<file path="config.mk">
export PLATFORM = ihp-sg13g2
export DESIGN_NAME = i2c_master_read_word
export DESIGN_NICKNAME = d
export VERILOG_FILES = /design/src/rtl/i2c_pkg.sv /design/src/rtl/i2c_scl_phase_timer.sv /design/src/rtl/i2c_master_read_word.sv
export SDC_FILE = /design/constraint.sdc
export NUM_CORES = 1
export LEC_CHECK = 0
export BUFFER_PORTS_ARGS = -buffer_cell sg13g2_buf_2
export CAP_MARGIN = 20
export CORE_MARGIN = 18
export CORE_UTILIZATION = 58
export CTS_BUF_LIST = sg13g2_buf_4 sg13g2_buf_8
export DETAILED_ROUTE_END_ITERATION = 6
export PLACE_DENSITY_LB_ADDON = 0.25
export SLEW_MARGIN = 20
export SYNTH_ARGS = -nofsm -noshare
export SYNTH_HDL_FRONTEND = slang
export SYNTH_SLANG_ARGS = --single-unit
</file>
<file path="constraint.sdc">
create_clock -name clock -period 2.3 [get_ports clock]
set_input_delay 0.46 -clock clock [delete_from_list [all_inputs] [get_ports clock]]
set_output_delay 0.46 -clock clock [all_outputs]
set_load 0.05 [all_outputs]
</file>
<file path="src/rtl/i2c_pkg.sv">
// Shared I2C definitions for the master bit/byte engines.
//   i2c_state_e : receive-engine state encoding (IDLE .. DONE)
//   I2C_ACK     : master drives SDA low after the data word
//   I2C_NACK    : master releases SDA after the data word
//   max2        : helper used to size phase counters
package i2c_pkg;

    typedef enum logic [2:0] {
        IDLE     = 3'd0,
        BIT_LOW  = 3'd1,
        BIT_HIGH = 3'd2,
        ACK_LOW  = 3'd3,
        ACK_HIGH = 3'd4,
        DONE     = 3'd5
    } i2c_state_e;

    localparam logic I2C_ACK  = 1'b1;
    localparam logic I2C_NACK = 1'b0;

    function automatic int unsigned max2(input int unsigned a, input int unsigned b);
        return (a > b) ? a : b;
    endfunction

endpackage

</file>
<file path="src/rtl/i2c_scl_phase_timer.sv">
// SCL phase timer: counts system clocks inside one SCL low or high phase.
//   clock, reset_n : system clock, asynchronous active-low reset
//   run            : a timed phase is in progress (counter cleared otherwise)
//   sel_high       : 1 = time a high phase (HIGH_CYCLES), 0 = low phase (LOW_CYCLES)
//   hold           : slave is stretching SCL; counter parked at 0
//   phase          : clock index within the current phase
//   terminal       : last clock of the current phase
module i2c_scl_phase_timer
    import i2c_pkg::*;
#(
    parameter int unsigned LOW_CYCLES  = 4,
    parameter int unsigned HIGH_CYCLES = 3,
    parameter int unsigned PHASE_W     = $clog2(max2(LOW_CYCLES, HIGH_CYCLES))
) (
    input  logic               clock,
    input  logic               reset_n,
    input  logic               run,
    input  logic               sel_high,
    input  logic               hold,
    output logic [PHASE_W-1:0] phase,
    output logic               terminal
);

    localparam logic [PHASE_W-1:0] LOW_LAST  = PHASE_W'(LOW_CYCLES - 1);
    localparam logic [PHASE_W-1:0] HIGH_LAST = PHASE_W'(HIGH_CYCLES - 1);

    logic [PHASE_W-1:0] phase_q, phase_d;
    logic [PHASE_W-1:0] last;

    always_comb begin
        last     = sel_high ? HIGH_LAST : LOW_LAST;
        terminal = run && !hold && (phase_q == last);
        // Restart at 0 on every phase boundary so the next phase needs no explicit clear.
        if (!run || terminal || hold) begin
            phase_d = '0;
        end else begin
            phase_d = phase_q + 1'b1;
        end
    end

    always_ff @(posedge clock or negedge reset_n) begin
        if (!reset_n) begin
            phase_q <= '0;
        end else begin
            phase_q <= phase_d;
        end
    end

    assign phase = phase_q;

endmodule

</file>
<file path="src/rtl/i2c_master_read_word.sv">
// I2C master receive engine: clocks DATA_WIDTH bits in MSB-first on SDA,
// then drives the master ACK/NACK bit. SCL is generated from the system clock.
//   clock, reset_n : system clock, asynchronous active-low reset
//   go             : level request; starts a transfer when high in IDLE and armed
//   ack_en         : latched at start; 1 = ACK (pull SDA low), 0 = NACK
//   sda            : SDA line input
//   scl_in         : SCL readback, used only when I2C_CLOCK_STRETCH_EN is defined
//   scl            : SCL drive (1 = released)
//   sda_oe         : 1 = pull SDA low
//   data           : received word, updated together with finish
//   finish         : one-cycle completion pulse
//   busy           : high from the first SCL low cycle through DONE
// Optional feature: define I2C_CLOCK_STRETCH_EN to honour slave clock stretching.
// Handshake: go is a level; once finish pulses, go must be seen low in IDLE
// before another transfer can start. go/ack_en changes mid-transfer are ignored.
module i2c_master_read_word
    import i2c_pkg::*;
#(
    parameter int unsigned DATA_WIDTH    = 8,
    parameter int unsigned LOW_CYCLES    = 4,
    parameter int unsigned HIGH_CYCLES   = 3,
    parameter int unsigned SAMPLE_OFFSET = 1
) (
    input  logic                  clock,
    input  logic                  reset_n,
    input  logic                  go,
    input  logic                  ack_en,
    input  logic                  sda,
    input  logic                  scl_in,
    output logic                  scl,
    output logic                  sda_oe,
    output logic [DATA_WIDTH-1:0] data,
    output logic                  finish,
    output logic                  busy
);

    localparam int unsigned PHASE_W = $clog2(max2(LOW_CYCLES, HIGH_CYCLES));
    localparam int unsigned CNT_W   = (DATA_WIDTH > 1) ? $clog2(DATA_WIDTH) : 1;
    localparam logic [PHASE_W-1:0] SAMPLE_IDX = PHASE_W'(SAMPLE_OFFSET);

    i2c_state_e            state_q, state_d;
    logic                  armed_q, armed_d;
    logic                  ack_q, ack_d;
    logic [DATA_WIDTH-1:0] shift_q, shift_d;
    logic [CNT_W-1:0]      bit_cnt_q, bit_cnt_d;
    logic                  scl_q, scl_d;
    logic                  sda_oe_q, sda_oe_d;
    logic [DATA_WIDTH-1:0] data_q, data_d;
    logic                  finish_q, finish_d;
    logic                  busy_q, busy_d;

    logic                  in_high;
    logic                  run;
    logic                  hold;
    logic [PHASE_W-1:0]    phase;
    logic                  terminal;

    assign in_high = (state_q == BIT_HIGH) || (state_q == ACK_HIGH);
    assign run     = (state_q == BIT_LOW) || (state_q == BIT_HIGH) ||
                     (state_q == ACK_LOW) || (state_q == ACK_HIGH);

`ifdef I2C_CLOCK_STRETCH_EN
    logic scl_meta_q;
    logic scl_sync_q;

    always_ff @(posedge clock or negedge reset_n) begin
        if (!reset_n) begin
            scl_meta_q <= 1'b1;
            scl_sync_q <= 1'b1;
        end else begin
            scl_meta_q <= scl_in;
            scl_sync_q <= scl_meta_q;
        end
    end

    // A slave holding SCL low freezes the high phase at index 0 until release.
    assign hold = in_high && !scl_sync_q;
`else
    logic unused_scl_in;
    assign unused_scl_in = scl_in;
    assign hold          = 1'b0;
`endif

    i2c_scl_phase_timer #(
        .LOW_CYCLES  (LOW_CYCLES),
        .HIGH_CYCLES (HIGH_CYCLES),
        .PHASE_W     (PHASE_W)
    ) u_timer (
        .clock    (clock),
        .reset_n  (reset_n),
        .run      (run),
        .sel_high (in_high),
        .hold     (hold),
        .phase    (phase),
        .terminal (terminal)
    );

    always_comb begin
        state_d   = state_q;
        armed_d   = armed_q;
        ack_d     = ack_q;
        shift_d   = shift_q;
        bit_cnt_d = bit_cnt_q;

        case (state_q)
            IDLE: begin
                if (!go) begin
                    armed_d = 1'b1;
                end else if (armed_q) begin
                    state_d   = BIT_LOW;
                    ack_d     = ack_en;
                    shift_d   = '0;
                    bit_cnt_d = CNT_W'(DATA_WIDTH - 1);
                end
            end
            BIT_LOW: begin
                if (terminal) state_d = BIT_HIGH;
            end
            BIT_HIGH: begin
                if ((phase == SAMPLE_IDX) && !hold) begin
                    shift_d = (shift_q << 1) | DATA_WIDTH'(sda);
                end
                if (terminal) begin
                    if (bit_cnt_q == '0) begin
                        state_d = ACK_LOW;
                    end else begin
                        bit_cnt_d = bit_cnt_q - 1'b1;
                        state_d   = BIT_LOW;
                    end
                end
            end
            ACK_LOW: begin
                if (terminal) state_d = ACK_HIGH;
            end
            ACK_HIGH: begin
                if (terminal) state_d = DONE;
            end
            DONE: begin
                state_d = IDLE;
            end
            default: begin
                state_d = IDLE;
            end
        endcase

        if (state_d == DONE) armed_d = 1'b0;

        // Outputs are registered from the next state so they line up with it.
        scl_d    = !((state_d == BIT_LOW) || (state_d == ACK_LOW));
        sda_oe_d = ((state_d == ACK_LOW) || (state_d == ACK_HIGH)) && (ack_q == I2C_ACK);
        finish_d = (state_d == DONE);
        busy_d   = (state_d != IDLE);
        data_d   = (state_d == DONE) ? shift_q : data_q;
    end

    always_ff @(posedge clock or negedge reset_n) begin
        if (!reset_n) begin
            state_q   <= IDLE;
            armed_q   <= 1'b1;
            ack_q     <= 1'b0;
            shift_q   <= '0;
            bit_cnt_q <= '0;
            scl_q     <= 1'b1;
            sda_oe_q  <= 1'b0;
            data_q    <= '0;
            finish_q  <= 1'b0;
            busy_q    <= 1'b0;
        end else begin
            state_q   <= state_d;
            armed_q   <= armed_d;
            ack_q     <= ack_d;
            shift_q   <= shift_d;
            bit_cnt_q <= bit_cnt_d;
            scl_q     <= scl_d;
            sda_oe_q  <= sda_oe_d;
            data_q    <= data_d;
            finish_q  <= finish_d;
            busy_q    <= busy_d;
        end
    end

    assign scl    = scl_q;
    assign sda_oe = sda_oe_q;
    assign data   = data_q;
    assign finish = finish_q;
    assign busy   = busy_q;

endmodule

</file>
==> results_dict.tcl, run 1 <==
set metrics [dict create \
    placementRows 16 \
    postRouteAntennaNets 0 \
    crit_path_max_fanout 7 \
    period_minus_slack_ns 1.178 \
    syn_avg_cell_area_um2 19.07 \
    detail_route.drc_violations 0 \
    synthCells 129 \
    cts_inserted_buffers 9 \
    num_vias 963 \
    grt_remaining_overflow 0 \
    vdd_ir_drop_max_uv 3275 \
    cts.reportedPaths.clkPinSlew_ns 0.04 \
    first_iter_violations 54 \
    cts-root-to-sink-buffers 2 \
    final.hold.worst_slack_ns 0.2697 \
    leakage_nw 87.17 \
    portBuffers 16 \
    final_min_period_over_clock_period 0.5123 \
    routed_wirelength_um 3447 \
    cts.repair_timing.setup_buffer_count 0 \
    final_util 0.7005 \
    antenna_found_initial 0 \
    fanout_violations 0 \
    final_hold_fails 0 \
    synth_flop_cell "sg13g2_dfrbpq_1" \
    synthesis.area_um2 2460 \
    synth-compound-area-share 0.1113 \
    synth.yosys.seq_area_share 0.5974 \
    cap_viol_max_count 0 \
    max_freq_mhz 848.7 \
    cts.repair.resized 0 \
    yosysWarningCount 1 \
    synth_xor_xnor_area_share 0.005900 \
    worst-endpoint-arrival_ns 1.27 \
    routed_wire_length_per_instance_um 21.54 \
    grt_max_degree 9 \
    fin_tns_setup_ns 0 \
    design.core.area_um2 3919 \
    num_tap_cells 0 \
    io-pin-count 18 \
    crit_path_start_kind "flip-flop" \
    unrepaired_setup_endpoints_after_global_routing "false" \
    via_per_inst 6.019 \
    worst_skew_pair.late_latency_ns 0.21 \
    syn-num-nets 135 \
    worst_pin_slew_ns 0.3418 \
    simple_gate_share_of_the_synthesized_area 0.1674 \
    synth.ff_latch_count 30 \
    slew_violations 0 \
    fin_worst_skew_ns 0.004203 \
    die_area_um2 10230 \
    floorplan.die.width_um 101.1 \
    first_pass_grt_wire_length_um 5781 \
    final_layout_size_suffix_gt1_frac 0.2063 \
    gp_congestion 0.4639 \
    start_util 0.6278 \
    first_global_vias 975 \
    worst_setup_path_class "flip-flop to flip-flop" \
    cts_root_buf "sg13g2_buf_4" \
    cts_max_level 3 \
    dpl.hpwl_um 2625 \
    die_h_um 101.1 \
    area_delta_synth_final_pct 11.58 \
    dominant_combinational_cell_family_by_area_after_synthesis "simple AND/OR/NAND/NOR gates" \
    cts_hold_buffers 0 \
    synthMuxAreaShare 0.07375 \
    setup_viol_count_final 0 \
    grtUsageTotal 0.05138 \
    critPathCaptureType "flip-flop" \
    run_status "finished, final reports clean" \
    design.final.nets 166 \
    hp-class "flip-flop to flip-flop" \
    maxSlewHeadroom 0.8637 \
    cts_tree "built" \
    netlist-cell-type-count 28 \
    cts.sinks 30 \
    worstPathRequired_ns 2.39 \
    power_density_nw_per_um2 524.3 \
    drtPass1Iterations 4 \
    antennaDiodeCount 0 \
]
## placed cells by master (no fill, tap or decap), types with 2 or more instances in the layout
cell / instances
sg13g2_dfrbpq_1: 30
sg13g2_nor3_1: 2
sg13g2_o21ai_1: 13
sg13g2_a22oi_1: 5
sg13g2_a21oi_2: 2
sg13g2_buf_2: 16
sg13g2_nor2_2: 2
sg13g2_nor2b_1: 2
sg13g2_a21oi_1: 5
sg13g2_buf_1: 8
sg13g2_and2_1: 2
sg13g2_buf_4: 9
sg13g2_nor2_1: 5
sg13g2_mux2_1: 10
sg13g2_nand2b_1: 3
sg13g2_inv_1: 11
sg13g2_or2_2: 2
sg13g2_nand2_1: 22
sg13g2_or2_1: 2
## worst paths after layout
path                             from          to  slack (ns)  cells past startpoint
hold / removal                  ack_q      sda_oe        0.27                      2
setup / recovery           state_q[0]     data[5]        1.12                      5
max in group asynchronous     reset_n        busy        1.35                      3
setup reg to reg           state_q[0]     data[5]        1.12                      5
hold reg to reg                 ack_q      sda_oe        0.27                      2
min in group asynchronous     reset_n  shift_q[0]        0.46                      1
## sequential cells by signal, summed over array words and instances (netlist names)
name and cells:
ack_q 1, finish 1, bit_cnt_q 3, data 8, shift_q 8, u_timer.phase 2
sda_oe 1, armed_q 1, scl 1, busy 1, state_q 3
## cells by family after synthesis
group / Yosys count
XOR/XNOR: 1
flip-flops: 30
buffers and inverters: 13
AND/OR/NAND/NOR: 48
multiplexers: 10
AO/OA/AOI/OAI: 27
## where the power goes
| group | internal, mW | switching [mW] |
|---|---|---|
| sequential | 0.818 | 0.0534 |
| combinational | 0.121 | 0.184 |
| clock | 0.145 | 0.118 |
| total | 1.08 | 0.356 |
## critical path, cell delays in order (launching register included)
cell             delay (ns)
sg13g2_dfrbpq_1        0.25
sg13g2_nor2_2          0.12
sg13g2_and2_2          0.17
sg13g2_nand2_1         0.15
sg13g2_buf_1           0.20
sg13g2_mux2_1          0.17
## layer usage
layer,vias up,track usage,wire [µm]
Metal5,-,0,0
Metal3,12,0.07807,1583
Metal1,516,-,-
Metal4,0,0,49
Metal2,435,0.1350,1815
## Yosys cell counts (2+ instances only)
cell type,number,area (µm²)
sg13g2_mux2_1,10,181.4
sg13g2_a22oi_1,5,54.24
sg13g2_nor2b_1,2,18.14
sg13g2_or2_1,2,18.14
sg13g2_buf_4,2,29.03
sg13g2_dfrbpq_1,30,1470
sg13g2_a21oi_1,5,45.36
sg13g2_or2_2,2,21.77
sg13g2_o21ai_1,13,117.9
sg13g2_inv_1,9,48.99
sg13g2_and2_1,2,18.14
sg13g2_nor2_2,2,21.77
sg13g2_nor2_1,5,36.29
sg13g2_nand2b_1,3,27.22
sg13g2_a21oi_2,2,29.03
sg13g2_nor3_1,2,18.14
sg13g2_nand2_1,22,159.7
## area by class of cell
cell class	instances	area, µm²
flip-flops and latches	30	1470
fillers	187	1174
multi-input cells	86	881.8
repair buffers	24	203.2
clock buffers	9	130.6
inverters	9	48.99
clock inverters	2	10.89
## stage by stage
step	cells	total power, mW	area [µm²]	setup WS (ns)
3_3_place_gp	149	1.167	2604	1.066
5_1_grt	160	1.509	2745	1.043
3_5_place_dp	149	1.182	2604	1.026
4_1_cts	160	1.446	2745	1.124
2_1_floorplan	129	1.116	2460	1.249
6_report	160	1.439	2745	1.122
(Power assumes the default switching activity.)
==> run 2, diff against run 1 <==
==> constraint.sdc (replaced) <==
create_clock -name clock -period 1.1 [get_ports clock]
set_input_delay 0.22 -clock clock [delete_from_list [all_inputs] [get_ports clock]]
set_output_delay 0.22 -clock clock [all_outputs]
set_load 0.05 [all_outputs]
==> results_dict.tcl, run 2 (synthesis gave the netlist of run 1 again) <==
set metrics [dict create \
    worst_skew_pair.late_latency_ns 0.21 \
    io-pin-count 18 \
    num_vias 1023 \
    finalNonFillerCells 171 \
    detail_route.drc_violations 0 \
    drtPass1Iterations 4 \
    first_iter_violations 51 \
    antenna_found_initial 0 \
    place.detailed.instances 155 \
    num_tap_cells 0 \
    cts_tree "built" \
    grt_util_metal2 0.1308 \
    die_h_um 101.1 \
    run_status "finished, final reports clean" \
    vdd_ir_drop_max_uv 7108 \
    worst_pin_slew_ns 0.2828 \
    first_pass_grt_wire_length_um 5932 \
    design.final.nets 177 \
    cap_viol_max_count 0 \
    routed_wirelength_um 3659 \
    timing.critical_path.slowest_cell_delay_ns 0.27 \
    area_delta_synth_final_pct 15.78 \
    final_layout_size_suffix_gt1_frac 0.2047 \
    grtUsageTotal 0.05257 \
    setup_viol_count_final 0 \
    antennaDiodeCount 0 \
    max_freq_mhz 948.4 \
    placementRows 16 \
    slew_violations 0 \
    via_per_inst 5.982 \
    worstPathRequired_ns 1.20 \
    die_area_um2 10230 \
    floorplan.die.width_um 101.1 \
    portBuffers 16 \
    grt_max_degree 9 \
    gp_congestion 0.4645 \
    power_density_nw_per_um2 1089 \
    cts-root-to-sink-buffers 2 \
    leakage_nw 84.34 \
    cts_inserted_buffers 9 \
    critical_path.cell_chain "nor2_2, and2_2, a221oi_1, or2_1, a21oi_2" \
    crit_buf_inv 0 \
    hp-class "input port to flip-flop" \
    grtUsagemetal4 0 \
    most-common-layout-cells "sg13g2_dfrbpq_1 (30), sg13g2_nand2_1 (22), sg13g2_buf_1 (17)" \
    cts.reportedPaths.clkPinSlew_ns 0.04 \
    crit_path_max_fanout 6 \
    fin_worst_skew_ns 0.005268 \
    postRouteAntennaNets 0 \
    period_minus_slack_ns 1.054 \
    final_hold_fails 0 \
    kind_of_cell_adding_the_most_delay_to_the_critical_path "simple AND/OR/NAND/NOR gates" \
    fanout_violations 0 \
    worst-endpoint-arrival_ns 1.15 \
    cts_max_level 3 \
    most_frequent_standard_cell_in_the_layout_excluding_fill_and_tap_cells "sg13g2_dfrbpq_1" \
    dpl.hpwl_um 2688 \
    maxSlewHeadroom 0.8872 \
    cts_root_buf "sg13g2_buf_4" \
    routed_wire_length_per_instance_um 21.40 \
    start_util 0.6278 \
    crit_path_top_delay_cell "sg13g2_a221oi_1" \
    groute.layer.metal3.usage 0.08532 \
    final_min_period_over_clock_period 0.9586 \
    worst_setup_path_class "flip-flop to flip-flop" \
    grt_remaining_overflow 0 \
    design.core.area_um2 3919 \
    critPathCaptureType "flip-flop" \
    n_fill_cell 173 \
    cts.sinks 30 \
    grt.busiest_layer "Metal2" \
    crit_path_start_kind "flip-flop" \
    first_global_vias 1001 \
    final.hold.worst_slack_ns 0.1856 \
]
## run 2: changes by cell type in the layout (fill, tap and decap cells not counted)
cell,change
sg13g2_buf_1,+9
sg13g2_buf_4,+1
sg13g2_buf_8,+1
## run 2: worst paths after layout
path	start	cells past startpoint	endpoint	slack, ns
setup / recovery	state_q[1]	5	sda_oe	0.05
hold / removal	sda	3	shift_q[0]	0.19
setup reg to reg	state_q[1]	5	sda_oe	0.05
hold reg to reg	ack_q	2	sda_oe	0.29
max in group asynchronous	reset_n	2	armed_q	0.59
min in group asynchronous	reset_n	1	shift_q[1]	0.23
## run 2: cell type report
class	count	area, µm²	share of cell area
clock buffer	9	130.6	0.04586
timing repair buffer	35	306.6	0.1076
clock inverter	2	10.89	0.003822
inverter	9	48.99	0.01720
sequential	30	1470	0.5159
multi-input combinational	86	881.8	0.3096
## run 2: report_power, final
group	internal (mW)	switching [mW]
combinational	0.315	0.434
clock	0.304	0.244
sequential	1.71	0.0947
total	2.33	0.773
## run 2: per-stage QoR
| step | util | power [mW] | setup TNS [ns] | worst slack, ns | area, µm² |
|---|---|---|---|---|---|
| 5_1_grt | 0.7269 | 3.249 | -0.01942 | -0.01904 | 2849 |
| 4_1_cts | 0.7162 | 3.070 | 0 | 0.05908 | 2807 |
| 3_3_place_gp | 0.6801 | 2.489 | 0 | 0.07430 | 2665 |
| 6_report | 0.7269 | 3.102 | 0 | 0.04556 | 2849 |
| 2_1_floorplan | - | 2.333 | 0 | 0.1538 | 2460 |
| 3_5_place_dp | 0.6801 | 2.518 | 0 | 0.06851 | 2665 |
## run 2: per-layer routing
layer   vias to the layer above  wire length (µm)
Metal3                       21              1580
Metal4                        0               119
Metal5                        -                 0
Metal2                      462              1959
Metal1                      540                 -
## run 2: tightest hold or removal path, stage by stage
cell and delay [ns]:
sg13g2_buf_2 0.06, sg13g2_nand2_1 0.03, sg13g2_o21ai_1 0.05
## run 2: repair_timing
action,4_1_cts,5_1_grt
setup buffers,0,5
gates resized for setup,0,1
hold buffers,0,0
setup endpoints to repair,0,9
==> run 3, diff against run 2 <==
==> constraint.sdc (replaced) <==
create_clock -name clock -period 1.2 [get_ports clock]
set_input_delay 0.24 -clock clock [delete_from_list [all_inputs] [get_ports clock]]
set_output_delay 0.24 -clock clock [all_outputs]
set_load 0.05 [all_outputs]
==> results_dict.tcl, run 3 (synthesis gave the netlist of run 1 again) <==
set metrics [dict create \
    run_status "finished, final reports clean" \
    die_h_um 101.1 \
    cap_viol_max_count 0 \
    gp_congestion 0.4653 \
    worst-endpoint-arrival_ns 1.15 \
    first_global_vias 991 \
    fanout_violations 0 \
    worstPathRequired_ns 1.29 \
    power_density_nw_per_um2 993.8 \
    start_util 0.6278 \
    cts_inserted_buffers 9 \
    critical_path.cell_chain "nor2_2, and2_2, nand2_1, buf_1, mux2_1" \
    p_total_mw 2.788 \
    final_util 0.7157 \
    cts.repair.resized 0 \
    most-common-layout-cells "sg13g2_dfrbpq_1 (30), sg13g2_nand2_1 (22), sg13g2_buf_2 (16)" \
    most_frequent_standard_cell_in_the_layout_excluding_fill_and_tap_cells "sg13g2_dfrbpq_1" \
    groute.layer.metal3.usage 0.08083 \
    fin_worst_skew_ns 0.003160 \
    grtUsageTotal 0.05317 \
    design.core.area_um2 3919 \
    crit_path_max_fanout 7 \
    unrepaired_setup_endpoints_after_global_routing "false" \
    slew_violations 0 \
    place_ws_ns 0.1311 \
    antenna_found_initial 0 \
    routed_wirelength_um 3489 \
    area_delta_synth_final_pct 14.01 \
    design_area_um2 2805 \
    max_freq_mhz 943.3 \
    die_area_um2 10230 \
    n_fill_cell 181 \
    dpl-instance-area_um2 2649 \
    worst_pin_slew_ns 0.2146 \
    worst_skew_pair.late_latency_ns 0.21 \
    timing.reg2reg.setup_slack_ns 0.14 \
    crit_path_top_delay_cell "sg13g2_dfrbpq_1" \
    cts_hold_buffers 0 \
    dpl.hpwl_um 2646 \
    design.final.nets 172 \
    io-pin-count 18 \
    first_pass_grt_wire_length_um 5889 \
    layout_setup_ws_ns 0.1399 \
    cts.reportedPaths.clkPinSlew_ns 0.04 \
    cts.sinks 30 \
    holdPathStages 3 \
    via_per_inst 5.849 \
    cts-root-to-sink-buffers 2 \
    routed_wire_length_per_instance_um 21.02 \
    detail_route.drc_violations 0 \
    vdd_ir_drop_max_uv 6915 \
    final.hold.worst_slack_ns 0.2044 \
    cts_tree "built" \
    period_minus_slack_ns 1.060 \
    fin_tns_setup_ns 0 \
    finalNonFillerCells 166 \
    hp-class "input port to flip-flop" \
    num_vias 971 \
    final_layout_size_suffix_gt1_frac 0.2048 \
    num_tap_cells 0 \
    crit_path_start_kind "flip-flop" \
    grtUsagemetal4 0.002336 \
    portBuffers 16 \
    grt_remaining_overflow 0 \
    final_hold_fails 0 \
    grt.busiest_layer "Metal2" \
    worst_setup_path_class "flip-flop to flip-flop" \
    drtPass1Iterations 4 \
    final_min_period_over_clock_period 0.8834 \
    floorplan.die.width_um 101.1 \
    grt_max_degree 9 \
    antennaDiodeCount 0 \
    cts_max_level 3 \
    placementRows 16 \
    first_iter_violations 35 \
    cts_root_buf "sg13g2_buf_4" \
    timing.critical_path.slowest_cell_delay_ns 0.24 \
    setup_viol_count_final 0 \
    leakage_nw 84.79 \
    postRouteAntennaNets 0 \
    worst-r2r-cell-count 5 \
    maxSlewHeadroom 0.9144 \
    place.detailed.instances 153 \
    grt_util_metal2 0.1374 \
    critPathCaptureType "flip-flop" \
]
run 3: area by class of cell:
type / instances / area [µm²] / area share
inverters: 9 / 48.99 / 0.01746
multi-input cells: 86 / 881.8 / 0.3144
repair buffers: 30 / 263.1 / 0.09379
clock inverters: 2 / 10.89 / 0.003881
flip-flops and latches: 30 / 1470 / 0.5239
clock buffers: 9 / 130.6 / 0.04657
run 3: path summary, 6_finish.rpt:
check | startpoint | to
min reg2reg | ack_q | sda_oe
max reg2reg | state_q[1] | data[0]
max in group asynchronous | reset_n | sda_oe
min | sda | shift_q[0]
min in group asynchronous | reset_n | shift_q[5]
max | state_q[1] | data[0]
run 3: report_power, final:
| group | switching (mW) | internal (mW) |
|---|---|---|
| Sequential | 0.0903 | 1.57 |
| Combinational | 0.367 | 0.268 |
| Clock | 0.216 | 0.278 |
run 3: layer usage:
layer   vias up  wire (µm)
Metal5        -          0
Metal4        0         99
Metal3       12       1533
Metal2      427       1857
Metal1      532          -
run 3: worst max-delay path: cells and delay by family, from the launching register on:
kind                   cells  cell delay [ns]
flip-flops                 1             0.24
AND/OR/NAND/NOR            3             0.36
buffers and inverters      1             0.17
multiplexers               1             0.16
run 3: repair_timing:
item,in CTS,in global routing
endpoints found under the hold margin,0,0
endpoints found under the setup margin,0,1
setup buffers,0,2
